This design was run with a modified .lib file in place of the original IHP SG13G2 PDK's. Gate delays, capacitances and power were changed (see the excerpt below), so these are not the results of the original IHP SG13G2. The PDK's .lef, .gds and wire RC files are unchanged.

File: src/rtl/inst_fetch_axi.sv
// inst_fetch_axi: instruction-fetch read engine. It takes one fetch address
// at a time from the next-PC generator and issues it as a single-beat AXI
// read. Returned words are buffered with their PC in a DEPTH-entry FIFO and
// handed to decode through a valid/accept handshake. A flush drops all
// buffered entries and any read that is already in flight.
// Optional build macro: IFETCH_BUSERR_EN adds inst_buserr, which stores
// rresp[1] with each FIFO entry.
module inst_fetch_axi #(
  parameter int unsigned DEPTH    = 2,
  parameter logic [3:0]  ARID_VAL = 4'd0
) (
  input  logic        clk,
  input  logic        resetn,
  input  logic        fetch_req,
  input  logic [31:0] fetch_addr,
  output logic        addr_ok,
  input  logic        flush,
  output logic [3:0]  arid,
  output logic [31:0] araddr,
  output logic [7:0]  arlen,
  output logic [2:0]  arsize,
  output logic [1:0]  arburst,
  output logic [1:0]  arlock,
  output logic [3:0]  arcache,
  output logic [2:0]  arprot,
  output logic        arvalid,
  input  logic        arready,
  input  logic [3:0]  rid,
  input  logic [31:0] rdata,
  input  logic [1:0]  rresp,
  input  logic        rlast,
  input  logic        rvalid,
  output logic        rready,
  output logic        inst_valid,
  output logic [31:0] inst_pc,
  output logic [31:0] inst_data,
  input  logic        inst_accept
`ifdef IFETCH_BUSERR_EN
  ,
  output logic        inst_buserr
`endif
);

  localparam int unsigned PTR_W = $clog2(DEPTH);
  localparam int unsigned CNT_W = PTR_W + 1;

  typedef enum logic [1:0] {
    S_IDLE,
    S_AR,
    S_R,
    S_DROP
  } state_e;

  state_e             state_q, state_d;
  logic               drop_pending_q, drop_pending_d;
  logic [31:0]        araddr_q;
  logic [PTR_W-1:0]   wr_ptr_q, rd_ptr_q;
  logic [CNT_W-1:0]   count_q;
  logic [31:0]        pc_mem_q   [DEPTH];
  logic [31:0]        data_mem_q [DEPTH];
  logic               accept;
  logic               push;
  logic               pop;

`ifdef IFETCH_BUSERR_EN
  logic               err_mem_q  [DEPTH];
  logic               unused_inputs;
  assign unused_inputs = ^{rid, rlast, rresp[0]};
`else
  logic               unused_inputs;
  assign unused_inputs = ^{rid, rlast, rresp};
`endif

  // Fixed single-beat, 4-byte, INCR read attributes
  assign arid    = ARID_VAL;
  assign arlen   = '0;
  assign arsize  = 3'd2;
  assign arburst = 2'b01;
  assign arlock  = '0;
  assign arcache = '0;
  assign arprot  = '0;
  assign araddr  = araddr_q;

  assign accept = fetch_req && addr_ok;
  // Flush has priority over a push in the same cycle
  assign push   = (state_q == S_R) && rvalid && !flush;
  assign pop    = inst_valid && inst_accept;

  // State register
  always_ff @(posedge clk or negedge resetn) begin
    if (!resetn) begin
      state_q        <= S_IDLE;
      drop_pending_q <= 1'b0;
    end else begin
      state_q        <= state_d;
      drop_pending_q <= drop_pending_d;
    end
  end

  // Next-state logic; ARVALID, once raised, stays up until arready even across a flush
  always_comb begin
    state_d        = state_q;
    drop_pending_d = drop_pending_q;
    case (state_q)
      S_IDLE: begin
        if (accept) state_d = S_AR;
      end
      S_AR: begin
        if (flush) drop_pending_d = 1'b1;
        if (arready) state_d = (drop_pending_q || flush) ? S_DROP : S_R;
      end
      S_R: begin
        if (rvalid)     state_d = S_IDLE;
        else if (flush) state_d = S_DROP;
      end
      S_DROP: begin
        if (rvalid) begin
          state_d        = S_IDLE;
          drop_pending_d = 1'b0;
        end
      end
      default: state_d = S_IDLE;
    endcase
  end

  // Outputs decoded from state; a flush frees all buffered slots for the redirect target
  always_comb begin
    arvalid = (state_q == S_AR);
    rready  = (state_q == S_R) || (state_q == S_DROP);
    addr_ok = (state_q == S_IDLE) && (flush || (count_q < CNT_W'(DEPTH)));
  end

  // Latch the accepted fetch address; held stable through the read
  always_ff @(posedge clk or negedge resetn) begin
    if (!resetn)     araddr_q <= '0;
    else if (accept) araddr_q <= fetch_addr;
  end

  // FIFO pointers and occupancy; flush beats both push and pop
  always_ff @(posedge clk or negedge resetn) begin
    if (!resetn) begin
      wr_ptr_q <= '0;
      rd_ptr_q <= '0;
      count_q  <= '0;
    end else if (flush) begin
      wr_ptr_q <= '0;
      rd_ptr_q <= '0;
      count_q  <= '0;
    end else begin
      if (push) wr_ptr_q <= wr_ptr_q + PTR_W'(1);
      if (pop)  rd_ptr_q <= rd_ptr_q + PTR_W'(1);
      if (push && !pop)      count_q <= count_q + CNT_W'(1);
      else if (!push && pop) count_q <= count_q - CNT_W'(1);
    end
  end

  // FIFO storage: {pc, instruction} written at the tail
  always_ff @(posedge clk or negedge resetn) begin
    if (!resetn) begin
      pc_mem_q   <= '{default: '0};
      data_mem_q <= '{default: '0};
`ifdef IFETCH_BUSERR_EN
      err_mem_q  <= '{default: 1'b0};
`endif
    end else if (push) begin
      pc_mem_q[wr_ptr_q]   <= araddr_q;
      data_mem_q[wr_ptr_q] <= rdata;
`ifdef IFETCH_BUSERR_EN
      err_mem_q[wr_ptr_q]  <= rresp[1];
`endif
    end
  end

  assign inst_valid = (count_q != '0);
  assign inst_pc    = pc_mem_q[rd_ptr_q];
  assign inst_data  = data_mem_q[rd_ptr_q];
`ifdef IFETCH_BUSERR_EN
  assign inst_buserr = err_mem_q[rd_ptr_q];
`endif

  // A slot is reserved at address acceptance, so a push never finds the FIFO full
  a_no_overflow: assert property (@(posedge clk) disable iff (!resetn)
    !(push && (count_q == CNT_W'(DEPTH))));

endmodule

File: config.mk
export PLATFORM = ihp-sg13g2
export DESIGN_NAME = inst_fetch_axi
export DESIGN_NICKNAME = d
export VERILOG_FILES = /design/src/rtl/inst_fetch_axi.sv
export SDC_FILE = /design/constraint.sdc
export NUM_CORES = 1
export LEC_CHECK = 0
export ABC_CLOCK_PERIOD_IN_PS = 1980
export BUFFER_PORTS_ARGS = -buffer_cell sg13g2_buf_2
export CAP_MARGIN = 10
export CORE_MARGIN = 18
export CORE_UTILIZATION = 44
export DETAILED_ROUTE_END_ITERATION = 8
export HOLD_SLACK_MARGIN = 0.02
export LIB_FILES = /design/modified/sg13g2_stdcell_typ_1p20V_25C.lib
export PLACE_DENSITY = 0.7
export SLEW_MARGIN = 20
export SYNTH_ARGS = -nofsm -noshare
export SYNTH_HDL_FRONTEND = slang
export SYNTH_SLANG_ARGS = --single-unit
File: constraint.sdc
create_clock -name clk -period 1.98 [get_ports clk]
set_clock_uncertainty 0.05 [all_clocks]
set_input_delay 0.297 -clock clk [delete_from_list [all_inputs] [get_ports clk]]
set_output_delay 0.297 -clock clk [all_outputs]
set_load 0.005 [all_outputs]
File: ihp-sg13g2_excerpts/config.mk
# Some lines of ihp-sg13g2/config.mk
# The design's config.mk overrides what is set with ?=.
export DONT_USE_CELLS += \
sg13g2_lgcp_1 \
sg13g2_sighold \
sg13g2_slgcp_1 \
sg13g2_dfrbp_2
export MIN_ROUTING_LAYER    ?= Metal2
export MAX_ROUTING_LAYER    ?= Metal5
File: ihp-sg13g2_excerpts/tech.lef
# Some lines of ihp-sg13g2/lef/sg13g2_tech.lef
LAYER Metal2
  TYPE ROUTING ;
  DIRECTION VERTICAL ;
  PITCH 0.48 ;
  WIDTH 0.20 ;
END Metal2
LAYER Metal3
  TYPE ROUTING ;
  DIRECTION HORIZONTAL ;
  PITCH 0.42 ;
  WIDTH 0.20 ;
END Metal3
LAYER Metal4
  TYPE ROUTING ;
  DIRECTION VERTICAL ;
  PITCH 0.48 ;
  WIDTH 0.20 ;
END Metal4
LAYER Metal5
  TYPE ROUTING ;
  DIRECTION HORIZONTAL ;
  PITCH 0.42 ;
  WIDTH 0.20 ;
END Metal5
# Some lines of ihp-sg13g2/lef/sg13g2_stdcell.lef
SITE CoreSite
  CLASS CORE ;
  SIZE 0.48 BY 3.78 ;
END CoreSite
File: ihp-sg13g2_excerpts/setRC.tcl
# Some lines of ihp-sg13g2/setRC.tcl
# kohm/um and pF/um, for estimates until the routed wires are extracted.
set_layer_rc -layer Metal2 -resistance 2.53519E-03 -capacitance 1.69121E-04
set_layer_rc -layer Metal3 -resistance 1.54329E-03 -capacitance 1.82832E-04
set_layer_rc -layer Metal4 -resistance 6.31424E-04 -capacitance 1.66454E-04
set_layer_rc -layer Metal5 -resistance 6.84051E-04 -capacitance 8.57431E-05
set_wire_rc -signal -resistance 2.07259E-03 -capacitance 1.73072E-04
set_wire_rc -clock -resistance 2.48603E-03 -capacitance 1.44812E-04
File: ihp-sg13g2_excerpts/modified/cells.lib
/* modified .lib (not the original values) */
/* An excerpt, not the whole library; the values are the modified ones that the flow read. It holds,
   for a selection of cell families, the type with the most instances after synthesis of the first
   run. It also covers part of the worst setup path after synthesis of the first run. Delay tables
   are given for some arcs of that path, cut to the rows and columns near its slews and loads. Of an
   arc's conditions, only those that set its delay on the path are kept. The other tables are
   samples, cut to their first index points. Other cells, attributes and tables are omitted. */
/* /design/modified/sg13g2_stdcell_typ_1p20V_25C.lib (modified) */
library (sg13g2_stdcell_typ_1p20V_25C) {
  delay_model : table_lookup;
  capacitive_load_unit (1,pf);
  leakage_power_unit : "1pW";
  time_unit : "1ns";
  voltage_unit : "1V";
  input_threshold_pct_fall : 50;
  input_threshold_pct_rise : 50;
  nom_voltage : 1.2;
  output_threshold_pct_fall : 50;
  output_threshold_pct_rise : 50;
  slew_lower_threshold_pct_fall : 20;
  slew_lower_threshold_pct_rise : 20;
  slew_upper_threshold_pct_fall : 80;
  slew_upper_threshold_pct_rise : 80;
  power_lut_template (POWER_7x7ds1) {
    variable_1 : input_transition_time;
    variable_2 : total_output_net_capacitance;
  }
  lu_table_template (TIMING_DELAY_7x7ds1) {
    variable_1 : input_net_transition;
    variable_2 : total_output_net_capacitance;
  }
  power_lut_template (passive_POWER_7x1ds1) {
    variable_1 : input_transition_time;
  }
  cell (sg13g2_a21oi_1) {
    area : 9.072;
    cell_leakage_power : 136.228;
    pin (Y) {
      direction : "output";
      function : "!((A1*A2)+B1)";
      timing () {
        related_pin : "A1";
        timing_sense : negative_unate;
        timing_type : combinational;
        cell_rise (TIMING_DELAY_7x7ds1) {
          index_1 ("0.0186, 0.0966");
          index_2 ("0.001, 0.0234, 0.039");
          values ( \
            "0.0755254, 0.287712, 0.432665", \
            "0.116963, 0.339971, 0.485607" \
          );
        }
      }
    }
    pin (A1) {
      direction : "input";
      capacitance : 0.00274267;
      rise_capacitance : 0.00271719;
      fall_capacitance : 0.00276815;
    }
    pin (A2) {
      direction : "input";
      capacitance : 0.00277504;
      rise_capacitance : 0.0028172;
      fall_capacitance : 0.00273288;
    }
    pin (B1) {
      direction : "input";
      capacitance : 0.00261924;
      rise_capacitance : 0.00268341;
      fall_capacitance : 0.00255509;
    }
  }
  cell (sg13g2_and3_1) {
    area : 12.7008;
    cell_leakage_power : 178.928;
    pin (X) {
      direction : "output";
      function : "(A*B*C)";
      timing () {
        related_pin : "A";
        timing_sense : positive_unate;
        timing_type : combinational;
        cell_rise (TIMING_DELAY_7x7ds1) {
          index_1 ("0.0186, 0.0966, 0.174");
          index_2 ("0.001, 0.0234");
          values ( \
            "0.0961934, 0.177094", \
            "0.130219, 0.211665", \
            "0.154988, 0.238077" \
          );
        }
      }
    }
    pin (A) {
      direction : "input";
      capacitance : 0.00256108;
      rise_capacitance : 0.00255389;
      fall_capacitance : 0.00256826;
    }
    pin (B) {
      direction : "input";
      capacitance : 0.00253955;
      rise_capacitance : 0.0025821;
      fall_capacitance : 0.00249701;
    }
    pin (C) {
      direction : "input";
      capacitance : 0.0025477;
      rise_capacitance : 0.00260238;
      fall_capacitance : 0.00249303;
    }
  }
  cell (sg13g2_buf_1) {
    area : 7.2576;
    cell_leakage_power : 212.912;
    pin (X) {
      direction : "output";
      function : "A";
      internal_power () {
        related_pin : "A";
        rise_power (POWER_7x7ds1) {
          index_1 ("0.0186, 0.0966");
          index_2 ("0.001, 0.0234");
          values ( \
            "0.00525727, 0.00563447", \
            "0.00500761, 0.00531678" \
          );
        }
      }
    }
    pin (A) {
      direction : "input";
      capacitance : 0.00239919;
      rise_capacitance : 0.00243029;
      fall_capacitance : 0.00236809;
    }
  }
  cell (sg13g2_buf_8) {
    area : 23.5872;
    pin (X) {
      direction : "output";
      function : "A";
      timing () {
        related_pin : "A";
        timing_sense : positive_unate;
        timing_type : combinational;
        cell_rise (TIMING_DELAY_7x7ds1) {
          index_1 ("0.0966, 0.174");
          index_2 ("0.001, 0.1872");
          values ( \
            "0.162064, 0.290112", \
            "0.204617, 0.336063" \
          );
        }
      }
    }
    pin (A) {
      direction : "input";
      capacitance : 0.00907973;
      rise_capacitance : 0.00923138;
      fall_capacitance : 0.00892808;
    }
  }
  cell (sg13g2_dfrbpq_1) {
    area : 48.9888;
    cell_leakage_power : 837.246;
    pin (Q) {
      direction : "output";
      function : "IQ";
      timing () {
        related_pin : "CLK";
        timing_sense : non_unate;
        timing_type : rising_edge;
        cell_rise (TIMING_DELAY_7x7ds1) {
          index_1 ("0.0186, 0.0966");
          index_2 ("0.001, 0.0234");
          values ( \
            "0.268857, 0.381076", \
            "0.333479, 0.446687" \
          );
        }
      }
    }
    pin (CLK) {
      direction : "input";
      capacitance : 0.00304665;
      rise_capacitance : 0.00326629;
      fall_capacitance : 0.0027904;
      internal_power () {
        rise_power (passive_POWER_7x1ds1) {
          index_1 ("0.0186, 0.0966");
          values ( \
            "0.00773276, 0.00746235" \
          );
        }
      }
    }
    pin (D) {
      direction : "input";
      capacitance : 0.00156158;
      rise_capacitance : 0.00155048;
      fall_capacitance : 0.00157269;
    }
    pin (RESET_B) {
      direction : "input";
      capacitance : 0.00559533;
      rise_capacitance : 0.00560625;
      fall_capacitance : 0.00558622;
    }
    ff (IQ,IQN) {
      clear : "RESET_B'";
      clocked_on : "CLK";
      next_state : "D";
    }
  }
  cell (sg13g2_inv_1) {
    area : 5.4432;
    cell_leakage_power : 99.5451;
    pin (Y) {
      direction : "output";
      function : "!(A)";
      timing () {
        related_pin : "A";
        timing_sense : negative_unate;
        timing_type : combinational;
        cell_rise (TIMING_DELAY_7x7ds1) {
          index_1 ("0.0186, 0.0966, 0.174");
          index_2 ("0.001, 0.0234");
          values ( \
            "0.0298188, 0.123101", \
            "0.0577584, 0.1847", \
            "0.071716, 0.233493" \
          );
        }
      }
    }
    pin (A) {
      direction : "input";
      capacitance : 0.00346961;
      rise_capacitance : 0.00353223;
      fall_capacitance : 0.00340701;
    }
  }
  cell (sg13g2_mux2_1) {
    area : 18.144;
    cell_leakage_power : 411.386;
    pin (X) {
      direction : "output";
      function : "(!S*A0)+(S*A1)";
      timing () {
        related_pin : "S";
        timing_sense : negative_unate;
        timing_type : combinational;
        when : "(A0 * !A1)";
        cell_fall (TIMING_DELAY_7x7ds1) {
          index_1 ("0.0186, 0.0966");
          index_2 ("0.001, 0.0234");
          values ( \
            "0.15524, 0.229246", \
            "0.192631, 0.266557" \
          );
        }
      }
      internal_power () {
        related_pin : "S";
        rise_power (POWER_7x7ds1) {
          index_1 ("0.0186, 0.0966");
          index_2 ("0.001, 0.0234");
          values ( \
            "0.00553683, 0.005769", \
            "0.00548111, 0.00570151" \
          );
        }
      }
    }
    pin (A0) {
      direction : "input";
      capacitance : 0.00294738;
      rise_capacitance : 0.00299239;
      fall_capacitance : 0.00290236;
    }
    pin (A1) {
      direction : "input";
      capacitance : 0.00305769;
      rise_capacitance : 0.00310251;
      fall_capacitance : 0.00301286;
    }
    pin (S) {
      direction : "input";
      capacitance : 0.00535333;
      rise_capacitance : 0.00540239;
      fall_capacitance : 0.00530427;
    }
  }
  cell (sg13g2_nand3b_1) {
    area : 12.7008;
    cell_leakage_power : 316.131;
    pin (Y) {
      direction : "output";
      function : "!(!A_N*B*C)";
      timing () {
        related_pin : "C";
        timing_sense : negative_unate;
        timing_type : combinational;
        cell_fall (TIMING_DELAY_7x7ds1) {
          index_1 ("0.0186, 0.0966");
          index_2 ("0.001, 0.0234");
          values ( \
            "0.0680652, 0.221831", \
            "0.0963005, 0.256455" \
          );
        }
      }
    }
    pin (A_N) {
      direction : "input";
      capacitance : 0.00237814;
      rise_capacitance : 0.0024102;
      fall_capacitance : 0.00234607;
    }
    pin (B) {
      direction : "input";
      capacitance : 0.00318121;
      rise_capacitance : 0.00329431;
      fall_capacitance : 0.0030681;
    }
    pin (C) {
      direction : "input";
      capacitance : 0.00319913;
      rise_capacitance : 0.00332893;
      fall_capacitance : 0.00306933;
    }
  }
  cell (sg13g2_nor2b_1) {
    area : 9.072;
    cell_leakage_power : 147.192;
    pin (Y) {
      direction : "output";
      function : "!(A+!B_N)";
    }
    pin (A) {
      direction : "input";
      capacitance : 0.003362;
      rise_capacitance : 0.00344699;
      fall_capacitance : 0.00327702;
    }
    pin (B_N) {
      direction : "input";
      capacitance : 0.00260582;
      rise_capacitance : 0.00264055;
      fall_capacitance : 0.0025711;
    }
  }
  cell (sg13g2_nor3_2) {
    area : 16.3296;
    pin (Y) {
      direction : "output";
      function : "!(A+B+C)";
      timing () {
        related_pin : "C";
        timing_sense : negative_unate;
        timing_type : combinational;
        cell_rise (TIMING_DELAY_7x7ds1) {
          index_1 ("0.0186, 0.0966");
          index_2 ("0.001, 0.0468, 0.078");
          values ( \
            "0.0680579, 0.372683, 0.574416", \
            "0.102205, 0.415773, 0.61856" \
          );
        }
      }
    }
    pin (A) {
      direction : "input";
      capacitance : 0.00662364;
      rise_capacitance : 0.006548;
      fall_capacitance : 0.00669929;
    }
    pin (B) {
      direction : "input";
      capacitance : 0.00661457;
      rise_capacitance : 0.00661267;
      fall_capacitance : 0.00661646;
    }
    pin (C) {
      direction : "input";
      capacitance : 0.00640763;
      rise_capacitance : 0.00660462;
      fall_capacitance : 0.00621062;
    }
  }
  cell (sg13g2_o21ai_1) {
    area : 9.072;
    cell_leakage_power : 216.554;
    pin (Y) {
      direction : "output";
      function : "!((A1+A2)*B1)";
      timing () {
        related_pin : "A1";
        timing_sense : negative_unate;
        timing_type : combinational;
        cell_rise (TIMING_DELAY_7x7ds1) {
          index_1 ("0.0186, 0.0966");
          index_2 ("0.001, 0.0234");
          values ( \
            "0.102936, 0.344386", \
            "0.146836, 0.394289" \
          );
        }
      }
    }
    pin (A1) {
      direction : "input";
      capacitance : 0.00313554;
      rise_capacitance : 0.00322169;
      fall_capacitance : 0.0030494;
    }
    pin (A2) {
      direction : "input";
      capacitance : 0.00310676;
      rise_capacitance : 0.00328061;
      fall_capacitance : 0.0029329;
    }
    pin (B1) {
      direction : "input";
      capacitance : 0.00298496;
      rise_capacitance : 0.00306865;
      fall_capacitance : 0.00290127;
    }
  }
  cell (sg13g2_or3_1) {
    area : 12.7008;
    cell_leakage_power : 191.419;
    pin (X) {
      direction : "output";
      function : "(A+B+C)";
      timing () {
        related_pin : "A";
        timing_sense : positive_unate;
        timing_type : combinational;
        cell_rise (TIMING_DELAY_7x7ds1) {
          index_1 ("0.0186, 0.0966");
          index_2 ("0.001, 0.0234, 0.039");
          values ( \
            "0.120075, 0.245886, 0.327187", \
            "0.196122, 0.322667, 0.403893" \
          );
        }
      }
    }
    pin (A) {
      direction : "input";
      capacitance : 0.00246452;
      rise_capacitance : 0.00247457;
      fall_capacitance : 0.00245448;
    }
    pin (B) {
      direction : "input";
      capacitance : 0.00240125;
      rise_capacitance : 0.00243616;
      fall_capacitance : 0.00236634;
    }
    pin (C) {
      direction : "input";
      capacitance : 0.00228293;
      rise_capacitance : 0.00237442;
      fall_capacitance : 0.00219144;
    }
  }
  cell (sg13g2_tiehi) {
    area : 7.2576;
    cell_leakage_power : 107.422;
    pin (L_HI) {
      direction : "output";
      function : "1";
    }
  }
  cell (sg13g2_xnor2_1) {
    area : 14.5152;
    cell_leakage_power : 299.941;
    pin (Y) {
      direction : "output";
      function : "!(A^B)";
      timing () {
        related_pin : "A";
        timing_sense : non_unate;
        timing_type : combinational;
        cell_rise (TIMING_DELAY_7x7ds1) {
          index_1 ("0.0186, 0.0966, 0.174");
          index_2 ("0.001, 0.0234");
          values ( \
            "0.0652753, 0.223698", \
            "0.0983254, 0.2623", \
            "0.118857, 0.29564" \
          );
        }
      }
    }
    pin (A) {
      direction : "input";
      capacitance : 0.00556557;
      rise_capacitance : 0.00559843;
      fall_capacitance : 0.00553271;
    }
    pin (B) {
      direction : "input";
      capacitance : 0.00503743;
      rise_capacitance : 0.00505851;
      fall_capacitance : 0.00501634;
    }
  }
}
Results with the modified .lib:
The excerpt's cells in the synthesized netlist of the first run
- instances and area (cell ; number ; area (µm²)):
    mux2_1 ; 224 ; 4064.3
    dfrbpq_1 ; 167 ; 8181.1
    buf_1 ; 32 ; 232.2
    a21oi_1 ; 4 ; 36.3
    nor2b_1 ; 4 ; 36.3
    buf_8 ; 3 ; 70.8
    o21ai_1 ; 3 ; 27.2
    nor3_2 ; 2 ; 32.7
    and3_1 ; 2 ; 25.4
    nand3b_1 ; 2 ; 25.4
    inv_1 ; 2 ; 10.9
    xnor2_1 ; 1 ; 14.5
    or3_1 ; 1 ; 12.7
    tiehi ; 1 ; 7.3
    types not in the excerpt (14) ; 36 ; 778.4
    total ; 484 ; 13555.4

Worst setup path after synthesis of the first run, arc by arc
Ideal clock, no wire load.
- path type: register -> register
- clock arrival at the launching flip-flop: 0.0000 ns
- arcs (cell ; timing arc ; edge in and out ; input slew (ns) ; output load (pF) ; arc delay (ns) ; arrival at the output (ns)):
    dfrbpq_1 ; CLK->Q ; rise->rise ; 0.0000 ; 0.0142 ; 0.3196 ; 0.3196
    buf_8 ; A->X ; rise->rise ; 0.1169 ; 0.0250 ; 0.1898 ; 0.5094
    nand3b_1 ; C->Y ; rise->fall ; 0.0526 ; 0.0038 ; 0.0996 ; 0.6090
    buf_4 ; A->X ; fall->fall ; 0.0685 ; 0.0278 ; 0.1819 ; 0.7910
    nor3_2 ; C->Y ; fall->rise ; 0.0646 ; 0.0092 ; 0.1439 ; 0.9348
    buf_8 ; A->X ; rise->rise ; 0.1466 ; 0.1319 ; 0.2811 ; 1.2160
    buf_16 ; A->X ; rise->rise ; 0.1393 ; 0.0540 ; 0.2040 ; 1.4200
    mux2_1 ; S->X ; rise->fall ; 0.0566 ; 0.0016 ; 0.1754 ; 1.5953
- arrival time: 1.5953 ns
- data required time: 1.7171 ns
- setup slack: 0.1218 ns

Results with the modified .lib:
==> results.txt, run 1 <==
Max Slew Vio Count = 0
Endpoints failing setup = 64
Leakage = 1700 nW
Power Dens Cells = 569 nW/µm²
P&R area growth vs syn = 39.2%
Period utilization = 115%
Register bit total from synthesis = 167
Worst Hold Class = in2reg
Post-synth top area cell = dfrbpq_1
RSZ-0062 raised after global routing = yes
Netlist Area Pre-Place = 13600 µm²
Status = finished, violations left
Most frequent cells after synthesis = mux2_1 (224), dfrbpq_1 (167), buf_1 (32)
Setup crit end kind = output pin
Final WS setup = -0.291 ns
Sw frac = 25.0%
Multiplexer share of the synthesized area = 30.0%
PortBufs = 170
Pint = 8.05 mW
Bufs and invs on worst path = 3
Rows = 46
Max_cap viols = 0
Total gr overflow = 0
CP cell instances = buf_16 -> buf_2 -> mux2_1 -> buf_2
Failing checks = fanout limit, setup timing
Tapcells = 0
Sequential Power Share = 46.8%
Crit path max-delay family = buffers and inverters
CP arrival = 1.92 ns
DP Wirelength = 20.0 mm
Worst-path maximum fanout = 8
Initial antenna violation count = 0
Post-synthesis xor/xnor area fraction = 0.214%
Share of the synthesized area in the top cell type = 60.4%
Least-Margin Pin Slew = 0.473 ns
Tot Pwr = 10.7 mW
Rel. slew slack = 81.1%
Antenna cell count = 0
CORE AREA = 30500 µm²
Min Clock Period, post-route = 2.27 ns
Combinational share of power = 21.5%
Crit Path Category = reg2out
Worst skew pair latency = 0.73 ns
Final non-filler cell area = 18900 µm²
Clock Path Buffers = 3
Root Buffer = buf_8
Clock sink total = 167
Global Route Usage Sum = 8.07%
Post-synthesis compound-gate area fraction = 0.763%
Fmax = 440 MHz
Nets = 927
Via count = 4866
NetSw = 2.68 mW
Crit-path max cell delay = 0.42 ns
Post-Synthesis Cells = 484
Vias in the first global route = 5615
Ratio of cells with drive above 1 in the final layout = 34.3%
Final Hold Viols = 0
Global-route wire length before repair = 41.3 mm
Sequential-to-total area share from yosys stat = 60.4%
Initial Util = 44.5%
Wirelength, routed = 27.3 mm
Pin count of the biggest net entering global routing = 17
Maximum vdd drop = 4870 µV
Final Wtd Congestion = 0.571
Clock Power Share = 31.6%
CTS tree = done
H-Tree Depth = 5
Die Span X = 212 µm
Top FF cell, synth = dfrbpq_1
Number of fill cells in the layout = 1371
Via-to-Cell Ratio = 5.70
Yosys warnings = 1
Crit path top cell by count = buf_2
IO Count = 204
Syn Area/Cell = 28.0 µm²
Die area = 44700 µm²
Iteration count of the initial detailed-routing pass = 4
Count leader, synth = mux2_1
Die Y = 212 µm
CP max stage cell = dfrbpq_2
Routed wire per std cell = 31.9 µm
CTS buffer count = 49
Clock transition at the registers of the reported paths = 0.05 ns
Critical Path RT = 1.63 ns
Largest family of logic cells by synthesized area = multiplexers
Placed Instance Area = 15300 µm²
Max-fanout violation count = 1
Detail Route Antenna Nets = 0
Netlist cell types = 28
Top post-synthesis cells by area = dfrbpq_1 (60%), mux2_1 (30%), buf_16 (4.0%)
Post-Place Setup Slack = -0.250 ns
1st-iter DRT viols = 208
Area share of and/or/nand/nor cells after synthesis = 1.70%
Worst Setup Start Kind = flop
Post-route DRC = 0
## worst paths after layout
check	from	end	slack, ns	cells after the start
max	rd_ptr_q	inst_data[1]	-0.29	4
min	rvalid	drop_pending_q	0.07	5
max reg2reg	state_q[1]	data_mem_q[40]	0.06	6
min reg2reg	data_mem_q[61]	data_mem_q[61]	0.45	1
max in group asynchronous	resetn	pc_mem_q[18]	0.63	4
min in group asynchronous	resetn	data_mem_q[46]	0.26	2
## registers in the layout, summed over array words and instances, names as in the netlist
signal	flops
araddr	32
count_q	2
data_mem_q	64
drop_pending_q	1
pc_mem_q	64
rd_ptr_q	1
state_q	2
wr_ptr_q	1
## power by group through the flow
stage	Combinational (mW)	Sequential, mW	Clock [mW]
after CTS	2.27	5.02	3.44
after global routing	2.53	5.14	3.59
after floorplan	1.03	4.87	0
final	2.31	5.02	3.39
after global placement	2.06	4.99	0
after detailed placement	2.10	5.07	0
## final cells by class
| class | instances | area (µm²) | share of cell area [%] |
|---|---|---|---|
| multi-input combinational | 259 | 4430 | 23.5 |
| sequential | 167 | 8190 | 43.4 |
| timing repair buffer | 344 | 4500 | 23.8 |
| inverter | 2 | 10.9 | 0.0577 |
| tie | 26 | 189 | 1.00 |
| clock inverter | 7 | 38.1 | 0.202 |
| clock buffer | 49 | 1500 | 7.97 |
## logic make-up (layout without fill, tap and decap cells)
family | Yosys count | count (layout)
AND/OR/NAND/NOR | 23 | 23
buffers and inverters | 56 | 402
multiplexers | 224 | 224
XOR/XNOR | 2 | 2
flip-flops | 167 | 167
other | 2 | 26
AO/OA/AOI/OAI | 10 | 10
## layer usage
metal	global-route usage (%)	routed length (µm)	vias up
Metal5	0	0	-
Metal4	0.00991	103	0
Metal3	13.4	12400	24
Metal2	19.5	14800	2289
Metal1	-	-	2553
## repair_timing
item | in CTS | in global routing
gates resized for setup | 51 | 15
setup buffers | 10 | 14
pin swaps | 3 | 5
hold buffers | 68 | 0
setup endpoints to repair | 150 | 180
hold endpoints to repair | 102 | 0
## per-stage QoR
stage / std cells / setup TNS [ns] / util [%] / hold WS (ns)
2_1_floorplan: 508 / 0 / - / 0.413
3_3_place_gp: 706 / -6.71 / 50.3 / 0.430
3_5_place_dp: 708 / -13.35 / 50.3 / 0.432
4_1_cts: 842 / -23.32 / 61.0 / 0.0353
5_1_grt: 854 / -23.41 / 61.9 / 0.0853
6_report: 854 / -16.33 / 61.9 / 0.0740
## worst min-delay path, stage by stage
cell     delay [ns]
buf_2          0.11
buf_1          0.18
nand2_1        0.09
nand2_1        0.05
o21ai_1        0.06
## placed cells by master, fill, tap and decap left out, types with 2 or more instances in the layout
master | netlist | final
buf_1 | 32 | 41
dfrbpq_2 | 0 | 5
buf_8 | 3 | 62
nand2_1 | 2 | 2
buf_4 | 2 | 5
inv_1 | 2 | 9
buf_16 | 12 | 30
tielo | 1 | 24
tiehi | 1 | 2
nand2b_1 | 2 | 2
nor3_2 | 2 | 2
a21oi_1 | 4 | 4
buf_2 | 5 | 187
and3_1 | 2 | 2
mux2_1 | 224 | 224
dfrbpq_1 | 167 | 162
nor2_1 | 4 | 3
dlygate4sd3_1 | 0 | 68
nor2b_1 | 4 | 3
a21o_1 | 2 | 2
nand3b_1 | 2 | 2
o21ai_1 | 3 | 3
(Power assumes the default switching activity.)
==> run 2, diff against run 1 <==
- CORE_UTILIZATION: 44 -> 54
- PLACE_DENSITY: 0.7 -> 0.84
Results with the modified .lib:
==> results.txt, run 2 (same netlist as run 1, synthesis figures left out) <==
Vias in the first global route = 5580
Non-filler instance count after layout = 858
Least-Margin Pin Slew = 0.450 ns
Min Clock Period, post-route = 2.31 ns
Root Buffer = buf_8
Initial Util = 55.4%
Final Hold Viols = 0
Critical Path RT = 1.63 ns
P&R area growth vs syn = 39.3%
Rel. slew slack = 82.0%
Leakage = 1050 nW
Failing checks = fanout limit, setup timing
Detail Route Antenna Nets = 0
DRT Metal2 WL = 16.6 mm
Die Y = 194 µm
Setup TNS Final = -18.90 ns
Routed wire per std cell = 34.2 µm
H-Tree Depth = 5
Ratio of cells with drive above 1 in the final layout = 33.2%
Crit Path Category = reg2out
Die area = 37800 µm²
Wirelength, routed = 29.4 mm
Max_cap viols = 0
Reg-to-Reg Start = state_q[1]
DP Wirelength = 19.2 mm
Antenna cell count = 0
R2R depth = 6
Fmax = 434 MHz
CORE AREA = 24500 µm²
IO Count = 204
Setup crit end kind = output pin
Pin count of the biggest net entering global routing = 17
Via-to-Cell Ratio = 6.02
Reg2reg end = data_mem_q[28]
Rows = 41
Max-fanout violation count = 1
Clock Path Buffers = 3
Post-route DRC = 0
WL Metal4 = 853 µm
Clock transition at the registers of the reported paths = 0.05 ns
Worst Hold Class = in2async
Nets = 931
Maximum vdd drop = 8810 µV
Worst Setup Start Kind = flop
Period utilization = 116%
CP arrival = 1.96 ns
Worst skew pair latency = 0.74 ns
CTS buffer count = 49
Die Span X = 194 µm
Status = finished, violations left
Worst-path maximum fanout = 5
Most frequent cells in the layout = mux2_1 (223), buf_2 (180), dfrbpq_1 (163), dlygate4sd3_1 (69), buf_8 (59)
Power Dens Cells = 574 nW/µm²
CTS tree = done
1st-iter DRT viols = 229
Final WS setup = -0.326 ns
Initial antenna violation count = 0
Clock sink total = 167
Placed insts = 705
Tapcells = 0
CP endpoint = inst_data[6]
Iteration count of the initial detailed-routing pass = 4
Global-route wire length before repair = 43.0 mm
Metal3 wire length = 11.9 mm
RSZ-0062 raised after global routing = yes
Commonest non-fill, non-tap cell in the layout = mux2_1
Max Slew Vio Count = 0
Global Route Usage Sum = 9.96%
CP startpoint = rd_ptr_q
R2R Setup Slk = -0.04 ns
PortBufs = 170
Final Wtd Congestion = 0.590
Via count = 5161
Endpoints failing setup = 110
Total gr overflow = 0
-- run 2: changes by cell type in the layout (fill, tap and decap cells not counted), sizes merged --
cell | before | now
buf | 325 | 328
dlygate4sd3 | 68 | 69
-- run 2: what timing repair did --
item / 4_1_cts / 5_1_grt
endpoints found under the setup margin: 85 / 154
setup buffers: 10 / 18
pin swaps: 1 / 2
hold buffers: 68 / 1
hold endpoints to repair: 101 / 1
gates resized for setup: 43 / 26
-- run 2: layer usage --
metal	global-route usage, %	part of all wire, %	up-vias
Metal5	0	0	-
Metal4	0.151	2.9	0
Metal3	14.8	41	130
Metal2	26.2	56	2467
Metal1	-	-	2564
-- run 2: metrics by stage --
step / area [µm²] / setup WS [ns] / hold slack [ns] / power, mW / utilization [%]
2_1_floorplan: 13700 / 0.122 / 0.413 / 5.90 / -
3_3_place_gp: 15300 / -0.0295 / 0.430 / 7.00 / 62.6
3_5_place_dp: 15300 / -0.119 / 0.433 / 7.14 / 62.7
4_1_cts: 18400 / -0.364 / 0.0214 / 10.7 / 75.2
5_1_grt: 18900 / -0.426 / 0.0345 / 11.3 / 77.2
6_report: 18900 / -0.326 / 0.0416 / 10.8 / 77.2
-- run 2: worst min path at each step --
stage	startpoint	slack [ns]	end
2_1_floorplan	resetn	0.41	araddr[0]
3_5_place_dp	data_mem_q[13]	0.43	data_mem_q[13]
5_1_grt	resetn	0.03	pc_mem_q[9]
4_1_cts	flush	0.02	drop_pending_q
3_3_place_gp	data_mem_q[36]	0.43	data_mem_q[36]
6_report	resetn	0.04	pc_mem_q[9]
-- run 2: critical path, cell delays in order (launching register included) --
cell and delay, ns:
dfrbpq_2 0.44, buf_8 0.23, buf_2 0.19, mux2_1 0.21
buf_2 0.16
-- run 2: power by group --
part | total, mW | switching (mW) | internal [mW]
clock | 3.41 | 1.16 | 2.25
combinational | 2.37 | 1.00 | 1.37
sequential | 5.05 | 0.612 | 4.44
total | 10.8 | 2.78 | 8.05
-- run 2: cell type report --
type / count / area, µm²
Clock buffer: 49 / 1500
Tie cell: 26 / 189
Multi-Input combinational cell: 259 / 4440
Timing Repair Buffer: 348 / 4520
Fill cell: 799 / 5590
Inverter: 2 / 10.9
Sequential cell: 167 / 8190
Clock inverter: 7 / 38.1
==> run 3, diff against run 2 <==
==> constraint.sdc (replaced) <==
create_clock -name clk -period 1.98 [get_ports clk]
set_clock_uncertainty 0.05 [all_clocks]
set_input_delay 0.396 -clock clk [delete_from_list [all_inputs] [get_ports clk]]
set_output_delay 0.396 -clock clk [all_outputs]
set_load 0.005 [all_outputs]
Results with the modified .lib:
==> results.txt, run 3 (same netlist as run 1, synthesis figures left out) <==
IO Count = 204
CP arrival = 1.90 ns
Max-fanout violation count = 1
Max Slew Vio Count = 0
Min Clock Period, post-route = 2.35 ns
Die Y = 194 µm
Routed wire per std cell = 32.7 µm
CP endpoint = inst_pc[13]
Final Wtd Congestion = 0.585
Critical Path RT = 1.53 ns
Final non-filler cell area = 18800 µm²
Failing checks = fanout limit, setup timing
Metal3 wire length = 11.9 mm
Reg-to-Reg Start = state_q[1]
Global-route wire length before repair = 42.8 mm
Fmax = 425 MHz
Iteration count of the initial detailed-routing pass = 4
Final Hold Viols = 0
Maximum vdd drop = 6520 µV
DP Wirelength = 19.1 mm
Worst Setup Start Kind = flop
Crit Path Category = reg2out
WL Metal4 = 369 µm
Final WS setup = -0.370 ns
NetSw = 2.78 mW
Most frequent cells in the layout = mux2_1 (224), buf_2 (190), dfrbpq_1 (163), buf_8 (66), dlygate4sd3_1 (66)
Sw frac = 25.5%
CORE AREA = 24500 µm²
Die area = 37800 µm²
Nets = 940
Post-route DRC = 0
Total gr overflow = 0
Worst skew pair latency = 0.73 ns
Post-layout util = 76.9%
Placed Instance Area = 15400 µm²
Initial antenna violation count = 0
CTS buffer count = 49
Tapcells = 0
DRT Metal2 WL = 16.1 mm
Status = finished, violations left
Setup TNS Final = -22.30 ns
CP startpoint = rd_ptr_q
Detail Route Antenna Nets = 0
Combinational share of power = 22.4%
R2R depth = 11
Power Dens Cells = 579 nW/µm²
Number of fill cells in the layout = 806
Sequential Power Share = 46.3%
Initial Util = 55.4%
Clock Power Share = 31.3%
Clock transition at the registers of the reported paths = 0.05 ns
Worst-path maximum fanout = 7
Die Span X = 194 µm
Ratio of cells with drive above 1 in the final layout = 33.8%
Max_cap viols = 0
PortBufs = 170
RSZ-0062 raised after global routing = yes
Rel. slew slack = 84.1%
Rows = 41
H-Tree Depth = 5
Worst Hold Class = in2reg
Reg2reg end = state_q[0]
Clock Path Buffers = 3
Pin count of the biggest net entering global routing = 17
Reg area = 8190 µm²
Commonest non-fill, non-tap cell in the layout = mux2_1
R2R Setup Slk = -0.17 ns
Period utilization = 119%
Least-Margin Pin Slew = 0.400 ns
Leakage = 1050 nW
Vias in the first global route = 5665
Antenna cell count = 0
Global Route Usage Sum = 9.89%
Setup crit end kind = output pin
Clock sink total = 167
Via count = 5059
CTS tree = done
1st-iter DRT viols = 221
Endpoints failing setup = 108
Area of the multi-input gates = 4430 µm²
Wirelength, routed = 28.4 mm
P&R area growth vs syn = 38.8%
Via-to-Cell Ratio = 5.84
Pint = 8.11 mW
Root Buffer = buf_8
==> run 3: cell types whose count changed in the layout (fill, tap and decap cells not counted), sizes merged <==
cell	before	now
dlygate4sd3	69	66
buf	328	340
==> run 3: power by group through the flow <==
stage | Clock (mW) | Combinational (mW) | Sequential (mW)
after floorplan | 0 | 1.03 | 4.87
after global placement | 0 | 2.02 | 4.99
after detailed placement | 0 | 2.08 | 5.07
after CTS | 3.43 | 2.33 | 5.03
after global routing | 3.60 | 2.66 | 5.15
final | 3.41 | 2.44 | 5.04
==> run 3: routing by layer <==
layer   global-route usage, %  part of all wire (%)  up-vias
Metal2                   25.6                    57     2410
Metal4                  0.174                   1.3        3
Metal5                      0                 0.025        -
Metal3                   15.0                    42       64
Metal1                      -                     -     2582
==> run 3: how the worst min path moves through the flow <==
| stage | start | to | slack (ns) | cells past startpoint |
|---|---|---|---|---|
| floorplan | drop_pending_q | drop_pending_q | 0.41 | 2 |
| global placement | data_mem_q[54] | data_mem_q[54] | 0.43 | 1 |
| detailed placement | data_mem_q[35] | data_mem_q[35] | 0.43 | 1 |
| CTS | inst_accept | rd_ptr_q | 0.03 | 4 |
| global route | inst_accept | rd_ptr_q | 0.04 | 4 |
| finish | inst_accept | rd_ptr_q | 0.06 | 4 |
==> run 3: area by class of cell <==
type	instances	area share [%]
Clock buffer	49	8.00
Clock inverter	7	0.203
Inverter	2	0.0579
Multi-Input combinational cell	259	23.6
Sequential cell	167	43.5
Tie cell	26	1.00
Timing Repair Buffer	357	23.6
==> run 3: per-stage QoR <==
step | hold WS (ns) | total power [mW] | setup WS, ns | instances
2_1_floorplan | 0.413 | 5.90 | 0.122 | 508
3_3_place_gp | 0.430 | 7.01 | -0.175 | 709
3_5_place_dp | 0.432 | 7.15 | -0.279 | 709
4_1_cts | 0.0263 | 10.8 | -0.408 | 853
5_1_grt | 0.0356 | 11.4 | -0.493 | 867
6_report | 0.0640 | 10.9 | -0.370 | 867
==> run 3: critical path: stages (launching register included) <==
cell	delay (ns)
dfrbpq_2	0.38
buf_2	0.23
buf_8	0.20
mux2_1	0.21
buf_2	0.16
==> run 3: timing repair <==
item | 4_1_cts | 5_1_grt
endpoints found under the setup margin | 101 | 169
pin swaps | 5 | 3
cloned | 0 | 0
hold buffers | 66 | 0
hold endpoints to repair | 98 | 0
gates resized for setup | 37 | 24
setup buffers | 22 | 15
